This run uses the IHP SG13G2 PDK with a modified .lib file. The gates' delay, capacitance and power values were changed, so the results differ from those of the original IHP SG13G2. The other PDK files (.lef, .gds, wire RC) are unchanged.

## config.mk

```make
export PLATFORM = ihp-sg13g2
export DESIGN_NAME = dcache_ctrl_flat
export DESIGN_NICKNAME = d
export VERILOG_FILES = /design/src/rtl/dcache_ctrl_if.sv /design/src/rtl/dcache_ctrl.sv /design/src/flat_wrapper.sv
export SDC_FILE = /design/constraint.sdc
export NUM_CORES = 1
export LEC_CHECK = 0
export ABC_AREA = 1
export BUFFER_PORTS_ARGS = -buffer_cell sg13g2_buf_2
export CORE_MARGIN = 22
export CORE_UTILIZATION = 59
export DETAILED_ROUTE_END_ITERATION = 10
export LIB_FILES = /design/modified/sg13g2_stdcell_typ_1p20V_25C.lib
export PLACE_DENSITY_LB_ADDON = 0.08
export REMOVE_ABC_BUFFERS = 1
export SYNTH_ARGS = -nofsm -noshare
export SYNTH_HDL_FRONTEND = slang
export SYNTH_SLANG_ARGS = --single-unit
```

## constraint.sdc

```tcl
create_clock -name clk -period 2.8 [get_ports clk]
set_input_delay 0.14 -clock clk [delete_from_list [all_inputs] [get_ports clk]]
set_output_delay 0.14 -clock clk [all_outputs]
set_load 0.03 [all_outputs]
```

## src/rtl/dcache_ctrl_if.sv

```systemverilog
// dcache_ctrl_if: CPU-side request bus and memory-side line bus of the data cache.
//
// Handshake semantics, both sides:
//   - The requester raises a strobe (d_readC / d_writeC, mem_read / mem_write) and
//     holds it, with its address/data stable, until the responder completes it.
//   - The responder completes it with a single-cycle pulse (d_ready / mem_ack).
//     Data returned by the responder (d_data_r / mem_data_r) is only meaningful
//     in that completion cycle.
//
// Modports:
//   slave  - the cache controller (responds to the CPU, drives memory strobes)
//   master - the environment (CPU MEM stage plus main memory)
//
// Signals:
//   d_readC, d_writeC   CPU load/store request
//   d_address           word address
//   d_data_w / d_data_r store data / load data
//   d_ready             request complete this cycle
//   mem_read, mem_write line fill / single-word write strobes
//   mem_address         fill line base or write word address
//   mem_data_w          write data
//   mem_data_r          fill line, word 0 in [15:0]
//   mem_ack             memory completion pulse
interface dcache_ctrl_if;
  logic        d_readC;
  logic        d_writeC;
  logic [15:0] d_address;
  logic [15:0] d_data_w;
  logic [15:0] d_data_r;
  logic        d_ready;
  logic        mem_read;
  logic        mem_write;
  logic [15:0] mem_address;
  logic [15:0] mem_data_w;
  logic [63:0] mem_data_r;
  logic        mem_ack;

  modport slave (
    input  d_readC, d_writeC, d_address, d_data_w, mem_data_r, mem_ack,
    output d_data_r, d_ready, mem_read, mem_write, mem_address, mem_data_w
  );

  modport master (
    output d_readC, d_writeC, d_address, d_data_w, mem_data_r, mem_ack,
    input  d_data_r, d_ready, mem_read, mem_write, mem_address, mem_data_w
  );
endinterface

```

## src/rtl/dcache_ctrl.sv

```systemverilog
// dcache_ctrl: direct-mapped, write-through, no-write-allocate data cache
// controller between the MEM stage and main memory.
//
// Ports:
//   clk        clock, all state updates on rising edge
//   reset_n    asynchronous active-low reset; clears state and all valid bits
//   bus        dcache_ctrl_if.slave (CPU request side and memory side)
//   dbg_state  current FSM state (IDLE=0, FILL=1, WRITE=2, RESP=3)
//   hit_count, access_count  statistics, present only with DCACHE_STATS_EN
//
// Parameters:
//   INDEX_BITS  line index width; 2^INDEX_BITS lines of 4 x 16-bit words.
//
// Optional feature: define DCACHE_STATS_EN to add the hit/access counters.
//
// Read hits answer combinationally in IDLE. Read misses fill the whole line
// then answer from a latched word in RESP. Writes always go to memory and
// update the cached word only if the line is present when memory acknowledges.
module dcache_ctrl #(
  parameter int INDEX_BITS = 2
) (
  input  logic              clk,
  input  logic              reset_n,
  dcache_ctrl_if.slave      bus,
  output logic [1:0]        dbg_state
`ifdef DCACHE_STATS_EN
  ,
  output logic [15:0]       hit_count,
  output logic [15:0]       access_count
`endif
);

  localparam int LINES    = 1 << INDEX_BITS;
  localparam int TAG_BITS = 14 - INDEX_BITS;

  localparam logic [1:0] IDLE  = 2'd0;
  localparam logic [1:0] FILL  = 2'd1;
  localparam logic [1:0] WRITE = 2'd2;
  localparam logic [1:0] RESP  = 2'd3;

  logic [1:0]          state;
  logic [LINES-1:0]    valid;
  logic [TAG_BITS-1:0] tag_mem  [LINES];
  logic [15:0]         data_mem [LINES][4];
  logic [1:0]          lat_off;
  logic [15:0]         resp_word;

  logic [INDEX_BITS-1:0] req_idx;
  logic [TAG_BITS-1:0]   req_tag;
  logic [INDEX_BITS-1:0] lat_idx;
  logic [TAG_BITS-1:0]   lat_tag;
  logic                  req_hit;
  logic                  lat_hit;
  logic                  read_hit;
  logic                  fill_done;
  logic                  write_done;

  // Incoming request address decode.
  assign req_idx = bus.d_address[INDEX_BITS+1:2];
  assign req_tag = bus.d_address[15:INDEX_BITS+2];
  assign req_hit = valid[req_idx] && (tag_mem[req_idx] == req_tag);

  // mem_address doubles as the latched request address (offset cleared for fills).
  assign lat_idx = bus.mem_address[INDEX_BITS+1:2];
  assign lat_tag = bus.mem_address[15:INDEX_BITS+2];
  assign lat_hit = valid[lat_idx] && (tag_mem[lat_idx] == lat_tag);

  // A simultaneous write request wins, so a read hit only counts when no write is pending.
  assign read_hit   = (state == IDLE) && bus.d_readC && !bus.d_writeC && req_hit;
  assign fill_done  = (state == FILL) && bus.mem_ack;
  assign write_done = (state == WRITE) && bus.mem_ack;

  // Strobes decode straight from state so reset drops them asynchronously.
  assign bus.mem_read  = (state == FILL);
  assign bus.mem_write = (state == WRITE);
  assign bus.d_ready   = (state == RESP) || read_hit;
  assign dbg_state     = state;

  always_comb begin
    bus.d_data_r = '0;
    if (state == RESP) begin
      bus.d_data_r = resp_word;
    end else if (read_hit) begin
      bus.d_data_r = data_mem[req_idx][bus.d_address[1:0]];
    end
  end

  always_ff @(posedge clk or negedge reset_n) begin
    if (!reset_n) begin
      state           <= IDLE;
      valid           <= '0;
      bus.mem_address <= '0;
      bus.mem_data_w  <= '0;
      lat_off         <= '0;
      resp_word       <= '0;
    end else begin
      case (state)
        IDLE: begin
          if (bus.d_writeC) begin
            bus.mem_address <= bus.d_address;
            bus.mem_data_w  <= bus.d_data_w;
            resp_word       <= '0;
            state           <= WRITE;
          end else if (bus.d_readC && !req_hit) begin
            bus.mem_address <= {bus.d_address[15:2], 2'b00};
            lat_off         <= bus.d_address[1:0];
            state           <= FILL;
          end
        end
        FILL: begin
          if (bus.mem_ack) begin
            valid[lat_idx] <= 1'b1;
            resp_word      <= bus.mem_data_r[{lat_off, 4'b0000} +: 16];
            state          <= RESP;
          end
        end
        WRITE: begin
          if (bus.mem_ack) begin
            state <= RESP;
          end
        end
        RESP:    state <= IDLE;
        default: state <= IDLE;
      endcase
    end
  end

  // Tag and data storage carry no reset; the valid bits guard them.
  always_ff @(posedge clk) begin
    if (fill_done) begin
      tag_mem[lat_idx] <= lat_tag;
      for (int w = 0; w < 4; w++) begin
        data_mem[lat_idx][w] <= bus.mem_data_r[16*w +: 16];
      end
    end else if (write_done && lat_hit) begin
      data_mem[lat_idx][bus.mem_address[1:0]] <= bus.mem_data_w;
    end
  end

`ifdef DCACHE_STATS_EN
  always_ff @(posedge clk or negedge reset_n) begin
    if (!reset_n) begin
      hit_count    <= '0;
      access_count <= '0;
    end else begin
      if (bus.d_ready) begin
        access_count <= access_count + 16'd1;
      end
      if (read_hit) begin
        hit_count <= hit_count + 16'd1;
      end
    end
  end
`endif

endmodule

```

## src/flat_wrapper.sv

```systemverilog
// flat-port wrapper written by rule: the top's interface ports become plain ports
module dcache_ctrl_flat 
#(
  parameter int INDEX_BITS = 2
)
  (clk, reset_n, dbg_state, bus_d_readC, bus_d_writeC, bus_d_address, bus_d_data_w, bus_mem_data_r, bus_mem_ack, bus_d_data_r, bus_d_ready, bus_mem_read, bus_mem_write, bus_mem_address, bus_mem_data_w);
  dcache_ctrl_if bus_i ();
  input  logic clk;
  input  logic reset_n;
  output logic [1:0] dbg_state;
  input wire logic [$bits(bus_i.d_readC)-1:0] bus_d_readC;
  input wire logic [$bits(bus_i.d_writeC)-1:0] bus_d_writeC;
  input wire logic [$bits(bus_i.d_address)-1:0] bus_d_address;
  input wire logic [$bits(bus_i.d_data_w)-1:0] bus_d_data_w;
  input wire logic [$bits(bus_i.mem_data_r)-1:0] bus_mem_data_r;
  input wire logic [$bits(bus_i.mem_ack)-1:0] bus_mem_ack;
  output wire logic [$bits(bus_i.d_data_r)-1:0] bus_d_data_r;
  output wire logic [$bits(bus_i.d_ready)-1:0] bus_d_ready;
  output wire logic [$bits(bus_i.mem_read)-1:0] bus_mem_read;
  output wire logic [$bits(bus_i.mem_write)-1:0] bus_mem_write;
  output wire logic [$bits(bus_i.mem_address)-1:0] bus_mem_address;
  output wire logic [$bits(bus_i.mem_data_w)-1:0] bus_mem_data_w;
  assign bus_i.d_readC = bus_d_readC;
  assign bus_i.d_writeC = bus_d_writeC;
  assign bus_i.d_address = bus_d_address;
  assign bus_i.d_data_w = bus_d_data_w;
  assign bus_i.mem_data_r = bus_mem_data_r;
  assign bus_i.mem_ack = bus_mem_ack;
  assign bus_d_data_r = bus_i.d_data_r;
  assign bus_d_ready = bus_i.d_ready;
  assign bus_mem_read = bus_i.mem_read;
  assign bus_mem_write = bus_i.mem_write;
  assign bus_mem_address = bus_i.mem_address;
  assign bus_mem_data_w = bus_i.mem_data_w;
  dcache_ctrl #(.INDEX_BITS(INDEX_BITS)) u_core (.clk(clk), .reset_n(reset_n), .bus(bus_i), .dbg_state(dbg_state));
endmodule
```

## ihp-sg13g2_excerpts/config.mk

```make
# From ihp-sg13g2/config.mk (excerpt)
# A value set with ?= is a default, which the design's own settings replace.
export DONT_USE_CELLS += \
sg13g2_lgcp_1 \
sg13g2_sighold \
sg13g2_slgcp_1 \
sg13g2_dfrbp_2
export CORE_MARGIN ?= 17.5
export PLACE_DENSITY ?= 0.65
export MIN_ROUTING_LAYER    ?= Metal2
export MAX_ROUTING_LAYER    ?= Metal5
```

## ihp-sg13g2_excerpts/tech.lef

```lef
# From ihp-sg13g2/lef/sg13g2_tech.lef (excerpt)
LAYER Metal2
  TYPE ROUTING ;
  DIRECTION VERTICAL ;
  PITCH 0.48 ;
  WIDTH 0.20 ;
END Metal2
LAYER Metal3
  TYPE ROUTING ;
  DIRECTION HORIZONTAL ;
  PITCH 0.42 ;
  WIDTH 0.20 ;
END Metal3
LAYER Metal4
  TYPE ROUTING ;
  DIRECTION VERTICAL ;
  PITCH 0.48 ;
  WIDTH 0.20 ;
END Metal4
LAYER Metal5
  TYPE ROUTING ;
  DIRECTION HORIZONTAL ;
  PITCH 0.42 ;
  WIDTH 0.20 ;
END Metal5
# From ihp-sg13g2/lef/sg13g2_stdcell.lef (excerpt)
SITE CoreSite
  CLASS CORE ;
  SIZE 0.48 BY 3.78 ;
END CoreSite
```

## ihp-sg13g2_excerpts/setRC.tcl

```tcl
# From ihp-sg13g2/setRC.tcl (excerpt)
# kohm/um and pF/um, for estimates until the routed wires are extracted.
set_layer_rc -layer Metal2 -resistance 2.53519E-03 -capacitance 1.69121E-04
set_layer_rc -layer Metal3 -resistance 1.54329E-03 -capacitance 1.82832E-04
set_layer_rc -layer Metal4 -resistance 6.31424E-04 -capacitance 1.66454E-04
set_layer_rc -layer Metal5 -resistance 6.84051E-04 -capacitance 8.57431E-05
set_wire_rc -signal -resistance 2.07259E-03 -capacitance 1.73072E-04
set_wire_rc -clock -resistance 2.48603E-03 -capacitance 1.44812E-04
```

## ihp-sg13g2_excerpts/modified/cells.lib

```liberty
/* modified .lib (not the original values) */
/* An excerpt, not the whole library; the values are the modified ones that the flow read. It holds,
   for a selection of cell families, the type with the most instances after synthesis (run 1). It
   also covers part of the worst setup path after synthesis (run 1). Delay tables are given for some
   arcs of that path, cut to the rows and columns near its slews and loads. The other tables are
   samples, cut to their first index points. Everything else is left out. */
/* /design/modified/sg13g2_stdcell_typ_1p20V_25C.lib (modified) */
library (sg13g2_stdcell_typ_1p20V_25C) {
  delay_model : table_lookup;
  capacitive_load_unit (1,pf);
  leakage_power_unit : "1pW";
  time_unit : "1ns";
  voltage_unit : "1V";
  nom_voltage : 1.2;
  power_lut_template (POWER_7x7ds1) {
    variable_1 : input_transition_time;
    variable_2 : total_output_net_capacitance;
  }
  lu_table_template (TIMING_DELAY_7x7ds1) {
    variable_1 : input_net_transition;
    variable_2 : total_output_net_capacitance;
  }
  power_lut_template (passive_POWER_7x1ds1) {
    variable_1 : input_transition_time;
  }
  cell (sg13g2_a21oi_1) {
    area : 9.072;
    cell_leakage_power : 108.753;
    pin (Y) {
      direction : "output";
      function : "!((A1*A2)+B1)";
      max_capacitance : 0.3;
      internal_power () {
        related_pin : "B1";
        rise_power (POWER_7x7ds1) {
          index_1 ("0.0186, 0.0966, 0.174");
          index_2 ("0.001, 0.0234");
          values ( \
            "0.00213864, 0.00256534", \
            "0.00208195, 0.00232801", \
            "0.00222881, 0.00225501" \
          );
        }
      }
    }
    pin (A1) {
      direction : "input";
      capacitance : 0.00198919;
    }
    pin (A2) {
      direction : "input";
      capacitance : 0.00201266;
    }
    pin (B1) {
      direction : "input";
      capacitance : 0.00189967;
    }
  }
  cell (sg13g2_a21oi_2) {
    area : 14.5152;
    pin (Y) {
      direction : "output";
      function : "!((A1*A2)+B1)";
      max_capacitance : 0.6;
      timing () {
        related_pin : "A1";
        timing_sense : negative_unate;
        timing_type : combinational;
        cell_rise (TIMING_DELAY_7x7ds1) {
          index_1 ("0.0186, 0.0966");
          index_2 ("0.001, 0.0468");
          values ( \
            "0.0439699, 0.183876", \
            "0.0693168, 0.21722" \
          );
        }
      }
    }
    pin (A1) {
      direction : "input";
      capacitance : 0.00383661;
    }
    pin (A2) {
      direction : "input";
      capacitance : 0.00401298;
    }
    pin (B1) {
      direction : "input";
      capacitance : 0.00372247;
    }
  }
  cell (sg13g2_and2_1) {
    area : 9.072;
    cell_leakage_power : 203.663;
    pin (X) {
      direction : "output";
      function : "(A*B)";
      max_capacitance : 0.3;
      timing () {
        related_pin : "A";
        timing_sense : positive_unate;
        timing_type : combinational;
        cell_rise (TIMING_DELAY_7x7ds1) {
          index_1 ("0.0186, 0.0966, 0.174");
          index_2 ("0.001, 0.0234");
          values ( \
            "0.0974573, 0.198571", \
            "0.144776, 0.24732", \
            "0.175828, 0.279587" \
          );
        }
      }
    }
    pin (A) {
      direction : "input";
      capacitance : 0.00231373;
    }
    pin (B) {
      direction : "input";
      capacitance : 0.00230787;
    }
  }
  cell (sg13g2_buf_1) {
    area : 7.2576;
    cell_leakage_power : 172.095;
    pin (X) {
      direction : "output";
      function : "A";
      max_capacitance : 0.3;
    }
    pin (A) {
      direction : "input";
      capacitance : 0.00212759;
    }
  }
  cell (sg13g2_buf_16) {
    area : 45.36;
    pin (X) {
      direction : "output";
      function : "A";
      max_capacitance : 4.8;
      timing () {
        related_pin : "A";
        timing_sense : positive_unate;
        timing_type : combinational;
        cell_rise (TIMING_DELAY_7x7ds1) {
          index_1 ("0.0186, 0.0966, 0.174, 0.3294, 0.6408");
          index_2 ("0.001, 0.3744, 0.624");
          values ( \
            "0.101865, 0.236494, 0.316685", \
            "0.17037, 0.307172, 0.387194", \
            "0.214807, 0.355279, 0.434945", \
            "0.279428, 0.427647, 0.506673", \
            "0.368241, 0.535085, 0.612932" \
          );
        }
        cell_fall (TIMING_DELAY_7x7ds1) {
          index_1 ("0.0186, 0.0966");
          index_2 ("0.001, 0.3744, 0.624");
          values ( \
            "0.114884, 0.235799, 0.300868", \
            "0.182286, 0.305556, 0.370465" \
          );
        }
      }
    }
    pin (A) {
      direction : "input";
      capacitance : 0.0160269;
    }
  }
  cell (sg13g2_dfrbpq_1) {
    area : 48.9888;
    cell_leakage_power : 816.826;
    pin (Q) {
      direction : "output";
      function : "IQ";
      max_capacitance : 0.3;
      timing () {
        related_pin : "CLK";
        timing_sense : non_unate;
        timing_type : rising_edge;
        cell_rise (TIMING_DELAY_7x7ds1) {
          index_1 ("0.0186, 0.0966");
          index_2 ("0.0234, 0.039, 0.0648, 0.108");
          values ( \
            "0.288023, 0.344334, 0.437765, 0.593169", \
            "0.337613, 0.394074, 0.48704, 0.642547" \
          );
        }
      }
    }
    pin (CLK) {
      direction : "input";
      capacitance : 0.00274198;
      internal_power () {
        rise_power (passive_POWER_7x1ds1) {
          index_1 ("0.0186, 0.0966");
          values ( \
            "0.0112677, 0.0108737" \
          );
        }
      }
    }
    pin (D) {
      direction : "input";
      capacitance : 0.00140542;
    }
    pin (RESET_B) {
      direction : "input";
      capacitance : 0.00503579;
    }
    ff (IQ,IQN) {
      clear : "RESET_B'";
      clocked_on : "CLK";
      next_state : "D";
    }
  }
  cell (sg13g2_inv_1) {
    area : 5.4432;
    cell_leakage_power : 62.3732;
    pin (Y) {
      direction : "output";
      function : "!(A)";
      max_capacitance : 0.3;
      timing () {
        related_pin : "A";
        timing_sense : negative_unate;
        timing_type : combinational;
        cell_rise (TIMING_DELAY_7x7ds1) {
          index_1 ("0.0186, 0.0966");
          index_2 ("0.001, 0.0234, 0.039");
          values ( \
            "0.0294075, 0.121403, 0.183236", \
            "0.0569618, 0.182152, 0.246449" \
          );
        }
      }
    }
    pin (A) {
      direction : "input";
      capacitance : 0.00235131;
    }
  }
  cell (sg13g2_mux2_1) {
    area : 18.144;
    cell_leakage_power : 371.972;
    pin (X) {
      direction : "output";
      function : "(!S*A0)+(S*A1)";
      max_capacitance : 0.3;
      timing () {
        related_pin : "A0";
        timing_sense : positive_unate;
        timing_type : combinational;
        cell_rise (TIMING_DELAY_7x7ds1) {
          index_1 ("0.0186, 0.0966, 0.174");
          index_2 ("0.001, 0.0234, 0.039");
          values ( \
            "0.080873, 0.153164, 0.198604", \
            "0.117227, 0.189858, 0.235397", \
            "0.141965, 0.215511, 0.261196" \
          );
        }
      }
    }
    pin (A0) {
      direction : "input";
      capacitance : 0.00247469;
    }
    pin (A1) {
      direction : "input";
      capacitance : 0.0025673;
    }
    pin (S) {
      direction : "input";
      capacitance : 0.00449478;
    }
  }
  cell (sg13g2_nand2_1) {
    area : 7.2576;
    cell_leakage_power : 129.181;
    pin (Y) {
      direction : "output";
      function : "!(A*B)";
      max_capacitance : 0.3;
      internal_power () {
        related_pin : "B";
        rise_power (POWER_7x7ds1) {
          index_1 ("0.0186, 0.0966, 0.174");
          index_2 ("0.001, 0.0234");
          values ( \
            "0.00205242, 0.00220766", \
            "0.00189191, 0.00206443", \
            "0.00201432, 0.00199954" \
          );
        }
      }
    }
    pin (A) {
      direction : "input";
      capacitance : 0.00271277;
    }
    pin (B) {
      direction : "input";
      capacitance : 0.00279943;
    }
  }
  cell (sg13g2_nand2_2) {
    area : 10.8864;
    pin (Y) {
      direction : "output";
      function : "!(A*B)";
      max_capacitance : 0.6;
      timing () {
        related_pin : "A";
        timing_sense : negative_unate;
        timing_type : combinational;
        cell_rise (TIMING_DELAY_7x7ds1) {
          index_1 ("0.0186, 0.0966");
          index_2 ("0.001, 0.0468");
          values ( \
            "0.0200359, 0.0849592", \
            "0.0381925, 0.126765" \
          );
        }
      }
    }
    pin (A) {
      direction : "input";
      capacitance : 0.00525612;
    }
    pin (B) {
      direction : "input";
      capacitance : 0.00537034;
    }
  }
  cell (sg13g2_nor2_1) {
    area : 7.2576;
    cell_leakage_power : 134.336;
    pin (Y) {
      direction : "output";
      function : "!(A+B)";
      max_capacitance : 0.3;
    }
    pin (A) {
      direction : "input";
      capacitance : 0.00297987;
    }
    pin (B) {
      direction : "input";
      capacitance : 0.00286068;
    }
  }
  cell (sg13g2_nor2_2) {
    area : 10.8864;
    pin (Y) {
      direction : "output";
      function : "!(A+B)";
      max_capacitance : 0.3;
      timing () {
        related_pin : "A";
        timing_sense : negative_unate;
        timing_type : combinational;
        cell_rise (TIMING_DELAY_7x7ds1) {
          index_1 ("0.0186, 0.0966");
          index_2 ("0.001, 0.0234");
          values ( \
            "0.0393946, 0.106203", \
            "0.0627281, 0.136898" \
          );
        }
      }
    }
    pin (A) {
      direction : "input";
      capacitance : 0.00568725;
    }
    pin (B) {
      direction : "input";
      capacitance : 0.00549223;
    }
  }
  cell (sg13g2_nor3_1) {
    area : 9.072;
    pin (Y) {
      direction : "output";
      function : "!(A+B+C)";
      max_capacitance : 0.3;
      timing () {
        related_pin : "B";
        timing_sense : negative_unate;
        timing_type : combinational;
        cell_rise (TIMING_DELAY_7x7ds1) {
          index_1 ("0.0186, 0.0966");
          index_2 ("0.001, 0.0234");
          values ( \
            "0.0713288, 0.270165", \
            "0.0964829, 0.298894" \
          );
        }
      }
    }
    pin (A) {
      direction : "input";
      capacitance : 0.00295076;
    }
    pin (B) {
      direction : "input";
      capacitance : 0.00296181;
    }
    pin (C) {
      direction : "input";
      capacitance : 0.00284078;
    }
  }
  cell (sg13g2_o21ai_1) {
    area : 9.072;
    cell_leakage_power : 186.161;
    pin (Y) {
      direction : "output";
      function : "!((A1+A2)*B1)";
      max_capacitance : 0.3;
      timing () {
        related_pin : "A1";
        timing_sense : negative_unate;
        timing_type : combinational;
        cell_rise (TIMING_DELAY_7x7ds1) {
          index_1 ("0.0186, 0.0966");
          index_2 ("0.001, 0.0234, 0.039");
          values ( \
            "0.106278, 0.355567, 0.526265", \
            "0.151604, 0.407091, 0.578238" \
          );
        }
      }
    }
    pin (A1) {
      direction : "input";
      capacitance : 0.00229265;
    }
    pin (A2) {
      direction : "input";
      capacitance : 0.00227161;
    }
    pin (B1) {
      direction : "input";
      capacitance : 0.00218255;
    }
  }
  cell (sg13g2_or2_1) {
    area : 9.072;
    cell_leakage_power : 137.874;
    pin (X) {
      direction : "output";
      function : "(A+B)";
      max_capacitance : 0.3;
      timing () {
        related_pin : "A";
        timing_sense : positive_unate;
        timing_type : combinational;
        cell_rise (TIMING_DELAY_7x7ds1) {
          index_1 ("0.0186, 0.0966");
          index_2 ("0.001, 0.0234");
          values ( \
            "0.0631307, 0.137022", \
            "0.104754, 0.179231" \
          );
        }
      }
    }
    pin (A) {
      direction : "input";
      capacitance : 0.00207375;
    }
    pin (B) {
      direction : "input";
      capacitance : 0.00192958;
    }
  }
  cell (sg13g2_tiehi) {
    area : 7.2576;
    cell_leakage_power : 94.6477;
    pin (L_HI) {
      direction : "output";
      function : "1";
    }
  }
  cell (sg13g2_xnor2_1) {
    area : 14.5152;
    cell_leakage_power : 194.767;
    pin (Y) {
      direction : "output";
      function : "!(A^B)";
      max_capacitance : 0.3;
      timing () {
        related_pin : "A";
        timing_sense : non_unate;
        timing_type : combinational;
        cell_rise (TIMING_DELAY_7x7ds1) {
          index_1 ("0.0186, 0.0966");
          index_2 ("0.001, 0.0234, 0.039");
          values ( \
            "0.0870338, 0.298264, 0.442155", \
            "0.1311, 0.349733, 0.494206" \
          );
        }
      }
    }
    pin (A) {
      direction : "input";
      capacitance : 0.00393525;
    }
    pin (B) {
      direction : "input";
      capacitance : 0.00356182;
    }
  }
}
```

Results with the modified .lib:
# Yosys cells after proc, flatten, opt, wreduce, memory -nomap -nowiden
# Memory sizes are Yosys's and may differ from the RTL's.
# Cells that the tools add are included.
# W data, S select, Z words.
# classes
order_cmp	6
eq_ne	9
shifts	1
n_mux	91
n_bitwise	68
n_reduce_logical	24
# op_table
operator	count
$mux W16	9
$mux W1	71
$mux W64	1
$or A1 B1 Y1	64
$shiftx A64 B7 Y16	1
$bmux W16 S2	1
$demux W16 S2	1
$pmux W16 S2	1
$eq A12 B12 Y1	2
$logic_and A1 B1 Y1	11
$reduce_and A2 Y1	4
$ge A3 B3 Y1 const B	2
$lt A2 B3 Y1 const B	2
$mux W2	3
$not A2 Y3	2
$pmux W2 S3	1
$reduce_and A3 Y1	2
$bmux W1 S2	2
$eq A2 B2 Y1 const B	2
$ne A2 B2 Y1 const B	2
$or A4 B4 Y4	1
$reduce_bool A2 Y1	2
$lt A3 B1 Y1 const B	1
$ne A3 B3 Y1 const B	1
9 further kinds	10
# word_totals
regBits	56
mem_bits_rw	304
input_bits	101
output_inout_bits	53
wordCells	207
mem_count	2
# mem_list
memory	words	width	rd	rd_ports_with_merged_regs	wr	line	rtl
u_core.data_mem	4	64	1	0	1	dcache_ctrl.sv:44	logic [15:0] data_mem [LINES][4];
u_core.tag_mem	4	12	2	0	1	dcache_ctrl.sv:43	logic [TAG_BITS-1:0] tag_mem [LINES];

# Longest topological paths before layout
# Gate-level depths: netlist (run 1).
# depth
word_depth	8
depth_mapped	23

# Worst setup path before layout (run 1)
# No wires, ideal clock.
# synth_timing
path_kind	reg-to-reg
startpoint	register, netlist name u_core.bus.mem_address[3]
endpoint	memory u_core.data_mem[1][37] in the netlist's numbering
setup_time_ps	151
t_arrival_ps	2462
t_required_ps	2649
path_slack_ps	187
path_stages_with_launch	21
path_buffers	8
cell_sequence	dfrbpq_1 buf_16 nor2_2 buf_8 buf_16 nand2_2 nand2_2 nor3_1 nor2_1 nor2_2 nand3_1 nor2_2 buf_8 nand3_1 buf_4 buf_16 a21oi_2 buf_8 buf_16 nand2_2 nand2_2
# synth_between
elab_chain_cells	8
# synth_rtl
element	line	rtl
$mem_v2 Z4 W12 / $bmux W1 S2 (equally long branches)	--	
$eq A12 B12 Y1 / $mux W1 (equally long branches)	dcache_ctrl.sv:66	assign lat_hit = valid[lat_idx] && (tag_mem[lat_idx] == lat_tag);
$logic_and A1 B1 Y1	dcache_ctrl.sv:66	
$logic_and A1 B1 Y1	dcache_ctrl.sv:135	end else if (write_done && lat_hit) begin
$mux W1	dcache_ctrl.sv:135	
$mux W1	dcache_ctrl.sv:130	if (fill_done) begin
$mux W64 (not written as such)	dcache_ctrl.sv:136	data_mem[lat_idx][bus.mem_address[1:0]] <= bus.mem_data_w;
$mux W1 (no line) / $or A1 B1 Y1 (equally long branches)	--	
to (decl)	dcache_ctrl.sv:44	
# Parallel ways exist; a longest one is shown, timed or not. The select of a mux whose other input is x is not followed.

# Final worst setup path (run 1)
# layout_timing
startpoint	register, netlist name u_core.bus.mem_address[3]
endpoint	memory u_core.data_mem[1][13] in the netlist's numbering
# layout_between
elab_chain_cells	8
# layout_rtl
element	line
$mem_v2 Z4 W12 / $bmux W1 S2 (equally long branches)	--
$eq A12 B12 Y1 / $mux W1 (equally long branches)	dcache_ctrl.sv:66
$logic_and A1 B1 Y1	dcache_ctrl.sv:66
$logic_and A1 B1 Y1	dcache_ctrl.sv:135
$mux W1	dcache_ctrl.sv:135
$mux W1	dcache_ctrl.sv:130
$mux W64 (not written as such)	dcache_ctrl.sv:136
$mux W1 (no line) / $or A1 B1 Y1 (equally long branches)	--
# Parallel ways exist; a longest one is shown, timed or not. The select of a mux whose other input is x is not followed.

# Use of the excerpt's cells after synthesis (run 1)
# synth_cells_by_type
cell	count	total_area_um2
nand2_1	997	7235.8
dfrbpq_1	360	17636.0
a21oi_1	237	2150.1
nand2_2	184	2003.1
o21ai_1	148	1342.7
inv_1	121	658.6
buf_1	109	791.1
nor2_1	68	493.5
mux2_1	27	489.9
buf_16	20	907.2
and2_1	18	163.3
a21oi_2	12	174.2
nor2_2	9	98.0
nor3_1	7	63.5
or2_1	2	18.1
xnor2_1	1	14.5
tiehi	1	7.3
other types (15)	417	5072.8
total	2738	39319.6

# Slew, load and delay along the worst setup path after synthesis (run 1)
# No wires, ideal clock.
# synth_path_start
path_kind	reg-to-reg
launch_clk_at_ns	0.0000
# synth_path_arcs
cell	arc	edge_in_out	input_slew_ns	load_cap_pF	arc_delay_ns
dfrbpq_1	CLK -> Q	rise -> rise	0.0000	0.0463	0.3589
buf_16	A -> X	rise -> rise	0.2533	0.0502	0.2668
nor2_2	A -> Y	rise -> fall	0.0675	0.0079	0.0509
buf_8	A -> X	fall -> fall	0.0328	0.0408	0.1526
buf_16	A -> X	fall -> fall	0.0567	0.0393	0.1603
nand2_2	A -> Y	fall -> rise	0.0447	0.0053	0.0330
nand2_2	A -> Y	rise -> fall	0.0305	0.0060	0.0414
nor3_1	B -> Y	fall -> rise	0.0323	0.0030	0.0931
nor2_1	A -> Y	rise -> fall	0.0858	0.0054	0.0612
nor2_2	B -> Y	fall -> rise	0.0402	0.0029	0.0429
nand3_1	C -> Y	rise -> fall	0.0344	0.0057	0.0894
nor2_2	A -> Y	fall -> rise	0.0737	0.0082	0.0790
buf_8	A -> X	rise -> rise	0.0563	0.0192	0.1480
nand3_1	A -> Y	rise -> fall	0.0452	0.0033	0.0659
buf_4	A -> X	fall -> fall	0.0585	0.0229	0.1764
buf_16	A -> X	fall -> fall	0.0610	0.0356	0.1629
a21oi_2	A1 -> Y	fall -> rise	0.0437	0.0082	0.0745
buf_8	A -> X	rise -> rise	0.0699	0.0338	0.1705
buf_16	A -> X	rise -> rise	0.0589	0.0560	0.1573
nand2_2	B -> Y	rise -> fall	0.0537	0.0052	0.0528
nand2_2	A -> Y	fall -> rise	0.0361	0.0014	0.0247
# synth_capture
t_arrival_ns	2.4625
t_required_ns	2.6490
path_slack_ns	0.1865

Results with the modified .lib:
==> results.toml, run 1 <==
[run_status]
status = "finished with violations"
failed_checks = "setup timing"

[route]
ant_nets = 0
vias_per_cell = 6.14
firstDrtPassIters = 5
drtIter0Drc = 1764
wirelength_um = 107000
vias = 21500
routedWlPerCell_um = 30.6
drc = 0

[synthesis]
synth_cell_types = 32
synth_warnings = 1
syn_area_um2 = 39300
synth_common_cells = "nand2_1 (997), dfrbpq_1 (360), a21oi_1 (237)"
postSynthAreaPerCell_um2 = 14.4
synth_area_leader_cell = "dfrbpq_1"
yosysMostFrequentCell = "nand2_1"
synth_top_area_frac = 0.449
synth_area_leaders = "dfrbpq_1 (45%), nand2_1 (18%), a21oi_1 (5.5%)"
ys_ff_latch = 360
seq_area_frac_synth = 0.449
netlist_instances = 2738
ys_dominant_reg_cell = "dfrbpq_1"

[grt]
antenna_found_initial = 0
top_usage_layer = "Metal2"
grt_usage = 0.150
grt_pass1_wl_um = 154000
grt_pass1_vias = 20000
use_metal3 = 0.224
grt_util_metal4 = 0.0133
grt.overflow.total = 0
grt_max_degree = 9
metal2_usage = 0.382

[die]
die_w_um = 302
fp.coreArea_um2 = 66300
die_y_um = 302
initial_core_util = 0.593
die_area_um2 = 91300
num_rows = 68
taps = 0
io_pins = 154

[sta]
fmax_mhz = 356
finalSetupViolations = 3
fanout_violations = 0
fin_skew_ps = 19.4
rsz0062_at_grt = "true"
finalHoldViolations = 0
tightestPinTransition_ps = 630
post-route-min-period_ps = 2810
layout_setup_ws_ps = -6.08
slew_headroom = 0.749
drv_slew = 0
min_period_over_period = 1.00

[worst_hold_path]
min-delay-path-class = "in -> reg"

[placement]
dp_hpwl_um = 82300
pre_cts_slack_ps = -173
placedCellCount = 3302
gp_congestion = 0.568
io_buffers = 153

[job]
maxCapViolations = 0

[worst_setup_path]
cp-end-kind = "flop"
worstSetupPathType = "reg -> reg"
critPathLaunchType = "flop"
cp.arrival_ps = 3340
required_ps = 3340
critPathMaxFanout = 7

[final_layout]
antenna_cells = 0
final_core_util = 0.728
drive_gt1_frac = 0.193
syn2layout_area_growth_pct = 22.6
seqCellArea_um2 = 17700
multi_input_area_um2 = 17600
layout.cells.non_filler = 3504
fin_nets = 3604
fillCellCount = 3099

[power]
power_mw = 20.8
powerDensity_nw_per_um2 = 432
power.leakage_nw = 2330
peakVddDrop_mv = 15.3

[clock_tree]
cts_buffers = 54
clk_pin_slew_ps = 50
cts_tree = "built"
cts_htree_levels = 3
clk_latency_ps = 690
cts_max_path_buffers = 3
clockRootBuffer = "buf_8"
clock-sinks = 360
==> per-layer routing <==
metal / routed length [um] / vias to the layer above
Metal4: 10400 / 42
Metal5: 188 / -
Metal1: - / 10200
Metal3: 44800 / 1302
Metal2: 51700 / 9946
==> critical path: stages, from the launching register on <==
cell      delay (ps)
dfrbpq_2         360
buf_8            240
buf_1            180
nand3_1          110
nand2_2           60
nor2_2            40
nand2_2           30
nand3_1          100
nor2_1            80
nand2_1           70
nor2_2           210
nand3_1          200
buf_8            260
a21oi_2          290
buf_8            340
nand2_2           70
nand2_2           30
==> cell type report <==
class | count | share of cell area
clock buffers | 57 | 0.0496
inverters | 128 | 0.0155
multi-input cells | 2018 | 0.366
flip-flops and latches | 360 | 0.367
tie cells | 304 | 0.0458
repair buffers | 637 | 0.156
==> state kept, by name (all words and copies together) (netlist names) <==
signal                  count
u_core.bus.mem_address     16
u_core.bus.mem_data_w      16
u_core.data_mem           256
u_core.dbg_state            2
u_core.lat_off              2
u_core.resp_word           16
u_core.tag_mem             48
u_core.valid                4
==> cells in the final DEF, fill, tap and decap left out, types with 3 or more instances in the layout <==
cell and n:
nor2_1 59, buf_1 242, buf_2 193, a21oi_1 228, a22oi_1 8, and2_1 18
inv_2 7, nor2_2 18, dfrbpq_1 316, dfrbpq_2 44, nor3_1 6, dlygate4sd3_1 103
nand3b_1 4, o21ai_1 148, nand2_2 230, inv_1 117, a21oi_2 21, tiehi 304
mux2_1 27, buf_4 8, nand2b_1 57, buf_8 97, buf_16 51, a21o_1 38
nand4_1 65, nand3_1 85, a221oi_1 9, nor2b_1 38, nor2b_2 3, nand2_1 951
==> cells by family (layout without fill, tap and decap cells) <==
logic type | count (synthesis) | in the layout | synth area share
xor gates and xnor gates | 1 | 1 | 0.000369
DFF | 360 | 360 | 0.449
muxes | 27 | 27 | 0.0125
and+or+nand+nor | 1538 | 1538 | 0.318
AOI/OAI and AO/OA | 452 | 452 | 0.111
buffers and inverters | 359 | 822 | 0.109
other | 1 | 304 | 0.000185
==> stage by stage <==
| step | setup TNS [ps] | area, um2 | hold WS, ps |
|---|---|---|---|
| floorplan | -197520 | 38000 | 252 |
| global placement | -1130 | 43100 | 339 |
| detailed placement | -19130 | 43100 | 341 |
| CTS | 0 | 47300 | 174 |
| global route | -2540 | 48200 | 169 |
| finish | -11.3 | 48200 | 205 |
==> worst paths after layout <==
kind,startpoint,end,slack (ps),cells past startpoint
worst max register to register,u_core.bus.mem_address[3]$_DFFE_PN0P_,u_core.data_mem[1][13]$_DFFE_PP_,-6,16
worst min-delay path,bus_d_address[3],u_core.lat_off[0]$_DFFE_PN0P_,200,8
min in group asynchronous,reset_n,u_core.bus.mem_address[8]$_DFFE_PN0P_,590,2
worst min register to register,u_core.data_mem[0][1]$_DFFE_PP_,u_core.data_mem[0][1]$_DFFE_PP_,360,2
worst max-delay path,u_core.bus.mem_address[3]$_DFFE_PN0P_,u_core.data_mem[1][13]$_DFFE_PP_,-6,16
max in group asynchronous,reset_n,u_core.bus.mem_data_w[10]$_DFFE_PN0P_,1200,4
==> report_power, final <==
part | internal, mW | switching (mW) | total, mW
combinational | 2.29 | 3.42 | 5.71
clock | 2.03 | 1.49 | 3.53
sequential | 10.5 | 1.15 | 11.6
total | 14.8 | 6.06 | 20.8
==> timing repair <==
item | CTS | global route
gates cloned | 0 | 0
hold buffers | 103 | 0
endpoints found under the setup margin | 238 | 276
resized for setup | 14 | 157
hold endpoints to repair | 310 | 0
pin swaps | 1 | 38
setup buffers | 2 | 40
(Power assumes the default switching activity.)
==> inputs of run 2 (changes only) <==
--- a/config.mk
+++ b/config.mk
@@ -8,7 +8,7 @@
 export ABC_AREA = 1
 export BUFFER_PORTS_ARGS = -buffer_cell sg13g2_buf_2
 export CORE_MARGIN = 22
-export CORE_UTILIZATION = 59
+export CORE_UTILIZATION = 40
 export DETAILED_ROUTE_END_ITERATION = 10
 export LIB_FILES = /design/modified/sg13g2_stdcell_typ_1p20V_25C.lib
 export PLACE_DENSITY_LB_ADDON = 0.08
==> constraint.sdc (replaced) <==
create_clock -name clk -period 2.8 [get_ports clk]
set_input_delay 0.28 -clock clk [delete_from_list [all_inputs] [get_ports clk]]
set_output_delay 0.28 -clock clk [all_outputs]
set_load 0.03 [all_outputs]
Results with the modified .lib:
==> run 2 against run 1 <==
Largest cell class is now multi-input gates. Register-to-register slack got worse by 30 ps. Final area increased by 0.71%. First-iteration DRC count decreased by 41%. Clock power increased by 7.6%. Die area increased by 40%. Combinational power increased by 2%. Highest routed layer unchanged. The flow still finishes with violations (setup timing). Worst hold slack got worse by 130 ps.
==> results.toml, run 2 (synthesized netlist as in run 1, its figures left out) <==
[die]
io_pins = 154
initial_core_util = 0.405
fp.coreArea_um2 = 97200
die_y_um = 358
die_area_um2 = 128000
taps = 0
die_w_um = 358
num_rows = 82

[worst_setup_path]
reg2reg_from = "u_core.bus.mem_address[2]$_DFFE_PN0P_"
max_stage_delay_ps = 310
cp_cell_sequence = "nor2_2 -> buf_8 -> nand2_2 -> nand2_2 -> nor2_2 -> nor2_2 -> nand2_2 -> nor2_2 -> nand3_1 -> nor2_2 -> nand3_1 -> buf_8 -> nand2_2 -> nand2_2 -> buf_16 -> nand2_2 -> nand2_2"
timing.critical_path.mode_cell = "nand2_2"
cp.arrival_ps = 3280
startpoint = "u_core.bus.mem_address[2]$_DFFE_PN0P_"
path_delay_family = "simple AND/OR/NAND/NOR gates"
worstSetupPathType = "reg -> reg"
crit_path_top_delay_cell = "dfrbpq_2"
worst-path-buf-inv = 3
critPathLaunchType = "flop"
critPathMaxFanout = 8
cp-end-kind = "flop"
required_ps = 3240

[sta]
slew_headroom = 0.727
finalHoldViolations = 0
layout_setup_ws_ps = -39.5
finalSetupViolations = 51
tightestPinTransition_ps = 685
drv_slew = 0
fanout_violations = 0
min_period_over_period = 1.01
rsz0062_at_grt = "true"
fmax_mhz = 352
post-route-min-period_ps = 2840
fin_skew_ps = 14.5

[clock_tree]
clk_latency_ps = 590
cts_htree_levels = 3
cts_tree = "built"
cts_max_path_buffers = 3
clock-sinks = 360
clockRootBuffer = "buf_16"
cts_buffers = 54
clk_pin_slew_ps = 50

[final_layout]
top_regs = "u_core.data_mem: 256 flops, u_core.tag_mem: 48 flops"
final_common_cell = "nand2_1"
syn2layout_area_growth_pct = 23.5
final_cell_area_um2 = 48600
fillCellCount = 5788
final_cell_mix = "nand2_1 (741), nand2_2 (440), dfrbpq_1 (357), tiehi (304), a21oi_1 (233)"
top_register = "u_core.data_mem"
largest_register_ff_count = 256
drive_gt1_frac = 0.256
antenna_cells = 0
fin_nets = 3520

[route]
drc = 0
wl_metal2_um = 51000
wirelength_um = 106000
ant_nets = 0
wl_metal4_um = 2530
firstDrtPassIters = 5
vias = 19500
wl_metal3_um = 52200
drtIter0Drc = 1036
routedWlPerCell_um = 31.0
vias_per_cell = 5.70

[grt]
metal2_usage = 0.234
use_metal3 = 0.190
grt_usage = 0.106
grt_max_degree = 9
grt_pass1_wl_um = 153000
grt_util_metal4 = 0.00212
grt.overflow.total = 0
antenna_found_initial = 1
grt_pass1_vias = 19500
top_usage_layer = "Metal2"

[placement]
placed_area_um2 = 43600
pre_cts_slack_ps = -289
dp_hpwl_um = 85100
gp_congestion = 0.579
io_buffers = 153

[power]
peakVddDrop_mv = 35.8
power_mw = 21.2
p_clk_frac = 0.179
intPower_mw = 15.1
p_sw_frac = 0.290
p_comb_frac = 0.274
power.leakage_nw = 5380
power.switching_mw = 6.14
seqPwrFrac = 0.546
powerDensity_nw_per_um2 = 437

[run_status]
status = "finished with violations"
failed_checks = "setup timing"

[worst_hold_path]
hp-start = "bus_mem_data_r[44]"
min-delay-path-class = "in -> reg"

[job]
maxCapViolations = 0
-- run 2: metrics by stage --
stage	hold WS (ps)	utilization	instances	setup TNS, ps
after floorplan	326	-	2810	-197520
after CTS	0.430	0.487	3410	-2080
after global routing	6.91	0.500	3420	-26110
final	73.4	0.500	3420	-861
after global placement	339	0.449	3317	-29940
after detailed placement	341	0.449	3318	-34660
-- run 2: worst paths after layout --
| kind | cells after the start | slack (ps) | to |
|---|---|---|---|
| hold reg to reg | 2 | 350 | u_core.data_mem[1][14]$_DFFE_PP_ |
| setup / recovery | 17 | -40 | u_core.data_mem[3][1]$_DFFE_PP_ |
| min in group asynchronous | 1 | 120 | u_core.bus.mem_address[5]$_DFFE_PN0P_ |
| setup reg to reg | 17 | -40 | u_core.data_mem[3][1]$_DFFE_PP_ |
| max in group asynchronous | 3 | 1670 | u_core.bus.mem_data_w[13]$_DFFE_PN0P_ |
| hold / removal | 4 | 70 | u_core.resp_word[12]$_DFFE_PN0P_ |
-- run 2: what timing repair did --
action | 4_1_cts | 5_1_grt
setup buffers | 7 | 10
resized for setup | 114 | 257
gates cloned | 0 | 0
endpoints found under the hold margin | 30 | 0
pin swaps | 49 | 62
hold buffers | 29 | 0
setup endpoints to repair | 263 | 264
-- run 2: routing by layer --
layer	share of wire	up-vias
Metal3	0.49	429
Metal1	-	10100
Metal5	0.0037	-
Metal2	0.48	8953
Metal4	0.024	19
-- run 2: cell type report --
cell class                      instances  area [um2]  share of cell area
Sequential cell                       360       17600               0.363
Clock buffer                           57        2590              0.0532
Tie cell                              304        2210              0.0454
Inverter                              128         749              0.0154
Multi-Input combinational cell       2018       18400               0.379
Timing Repair Buffer                  553        6980               0.144
-- run 2: power by group through the flow --
| stage | registers (mW) | logic (mW) | clock network, mW |
|---|---|---|---|
| after floorplan | 11.4 | 2.93 | 0 |
| after global placement | 11.6 | 5.21 | 0 |
| after detailed placement | 11.6 | 5.30 | 0 |
| after CTS | 11.5 | 5.51 | 3.82 |
| after global routing | 11.8 | 6.45 | 4.00 |
| final | 11.6 | 5.82 | 3.80 |
-- run 2: worst reg2reg max path, delay by kind of cell, from the launching register on --
family	cells	stage delay, ps
simple gates	14	1540
buf+inv	3	820
flops	1	310
==> inputs of run 3 (changes only) <==
--- a/config.mk
+++ b/config.mk
@@ -13,6 +13,8 @@
 export LIB_FILES = /design/modified/sg13g2_stdcell_typ_1p20V_25C.lib
 export PLACE_DENSITY_LB_ADDON = 0.08
 export REMOVE_ABC_BUFFERS = 1
+export SKIP_CTS_REPAIR_TIMING = 1
 export SYNTH_ARGS = -nofsm -noshare
 export SYNTH_HDL_FRONTEND = slang
 export SYNTH_SLANG_ARGS = --single-unit
+export TNS_END_PERCENT = 5
Results with the modified .lib:
==> run 3 against run 2 <==
The run still ends with setup timing unresolved. Final cell count shrank 0.23%. Sequential share of layout area up 0.80 points. Core utilization shrank 1.1 points. Fmax decreased by 0.85%. Sequential power about the same. Count of clock-buffer cells in the layout is the same. Critical endpoint is now u_core.data_mem[2][50]$_DFFE_PP_. Sequential cell count stayed put. Register-to-register slack worse by 20 ps. Final area is 2.2% lower.
==> results.toml, run 3 (synthesized netlist as in run 1, its figures left out) <==
[clock_tree]
cts_buffers = 54
cts_tree = "built"
clk_pin_slew_ps = 50
clock-sinks = 360
clockRootBuffer = "buf_16"
cts_max_path_buffers = 3
clk_latency_ps = 590
cts_htree_levels = 3

[grt]
grt.overflow.total = 0
grt_pass1_vias = 19300
grt_usage = 0.105
antenna_found_initial = 1
grt_pass1_wl_um = 151000
grt_max_degree = 9

[sta]
drv_slew = 0
min_period_over_period = 1.02
layout_setup_ws_ps = -63.9
finalHoldViolations = 0
rsz0062_at_grt = "true"
slew_headroom = 0.718
final.setup.tns_ps = -1040
post-route-min-period_ps = 2860
finalSetupViolations = 53
fin_skew_ps = 11.4
whs_ps = 69.4
fmax_mhz = 349
fanout_violations = 0
tightestPinTransition_ps = 707

[final_layout]
final_common_cell = "nand2_1"
antenna_cells = 0
final_core_util = 0.489
layout.cells.non_filler = 3412
top_regs = "u_core.data_mem: 256 flops, u_core.tag_mem: 48 flops"
final_cell_mix = "nand2_1 (887), dfrbpq_1 (358), tiehi (304), nand2_2 (294), a21oi_1 (234)"
largest_register_ff_count = 256
syn2layout_area_growth_pct = 20.8
drive_gt1_frac = 0.209
fin_nets = 3512
top_register = "u_core.data_mem"
final_cell_area_um2 = 47500

[placement]
gp_congestion = 0.579
pre_cts_slack_ps = -289
dp_hpwl_um = 85100
io_buffers = 153
placedCellCount = 3318
placed_area_um2 = 43600

[job]
maxCapViolations = 0

[worst_setup_path]
critPathMaxFanout = 8
timing.critical_path.mode_cell = "nor2_2"
required_ps = 3240
crit_path_top_delay_cell = "nand3_1"
cp_cell_sequence = "nor2_2 -> buf_8 -> nand2_2 -> nand2_2 -> nor2_2 -> nor2_2 -> nand2_2 -> nor2_2 -> nand3_1 -> nor2_2 -> nand3_1 -> buf_1 -> a21oi_2 -> buf_8 -> nand2_1 -> nand2_1"
worst-path-buf-inv = 3
max_stage_delay_ps = 360
path_delay_family = "simple AND/OR/NAND/NOR gates"
worstSetupPathType = "reg -> reg"
cp.arrival_ps = 3310
cp-end-kind = "flop"
critPathLaunchType = "flop"

[die]
die_area_um2 = 128000
fp.coreArea_um2 = 97200
io_pins = 154
num_rows = 82
die_y_um = 358
die_w_um = 358
taps = 0
initial_core_util = 0.405

[route]
vias_per_cell = 5.67
routedWlPerCell_um = 30.9
ant_nets = 0
wirelength_um = 105000
firstDrtPassIters = 5
drc = 0
drtIter0Drc = 1029
vias = 19400

[power]
p_clk_frac = 0.181
p_comb_frac = 0.268
powerDensity_nw_per_um2 = 441
power.leakage_nw = 5430
seqPwrFrac = 0.551
p_sw_frac = 0.287
intPower_mw = 14.9
power_mw = 20.9
power.switching_mw = 6.00
peakVddDrop_mv = 24.5

[worst_hold_path]
min-delay-path-class = "in -> reg"

[run_status]
failed_checks = "setup timing"
status = "finished with violations"
[run 3: changes by cell type in the layout (fill, tap and decap cells not counted), sizes merged]
cell / previous run / this run
buf: 581 / 573
[run 3: final timing paths]
kind,to,start,slack (ps),cells past startpoint
min in group asynchronous,u_core.bus.mem_address[5]$_DFFE_PN0P_,reset_n,130,1
max in group asynchronous,u_core.bus.mem_data_w[13]$_DFFE_PN0P_,reset_n,1670,3
worst min-delay path,u_core.resp_word[8]$_DFFE_PN0P_,bus_mem_data_r[40],70,4
worst min register to register,u_core.data_mem[2][27]$_DFFE_PP_,u_core.data_mem[2][27]$_DFFE_PP_,360,2
worst max-delay path,u_core.data_mem[2][50]$_DFFE_PP_,u_core.bus.mem_address[2]$_DFFE_PN0P_,-60,16
worst max register to register,u_core.data_mem[2][50]$_DFFE_PP_,u_core.bus.mem_address[2]$_DFFE_PN0P_,-60,16
[run 3: area by class of cell]
cell class,count,area (um2)
inverters,128,751
repair buffers,545,6480
multi-input cells,2018,17900
fillers,5879,49600
flip-flops and latches,360,17600
clock buffers,57,2590
tie cells,304,2210
[run 3: power by group through the flow]
stage	registers (mW)	logic [mW]	clock network (mW)
2_1_floorplan	11.4	2.93	0
3_3_place_gp	11.6	5.21	0
3_5_place_dp	11.6	5.30	0
4_1_cts	11.5	5.34	3.82
5_1_grt	11.7	6.24	4.00
6_report	11.5	5.61	3.79
[run 3: tightest hold or removal path: stages]
cell and delay, ps:
buf_2 120, nand2_1 40, a21oi_1 60, a21o_1 120
[run 3: routing by layer]
metal   part of all wire  wire length, um  GRT usage
Metal5            0.0033              346    0.00165
Metal4             0.025             2640    0.00139
Metal3              0.50            52300      0.189
Metal2              0.48            50000      0.230
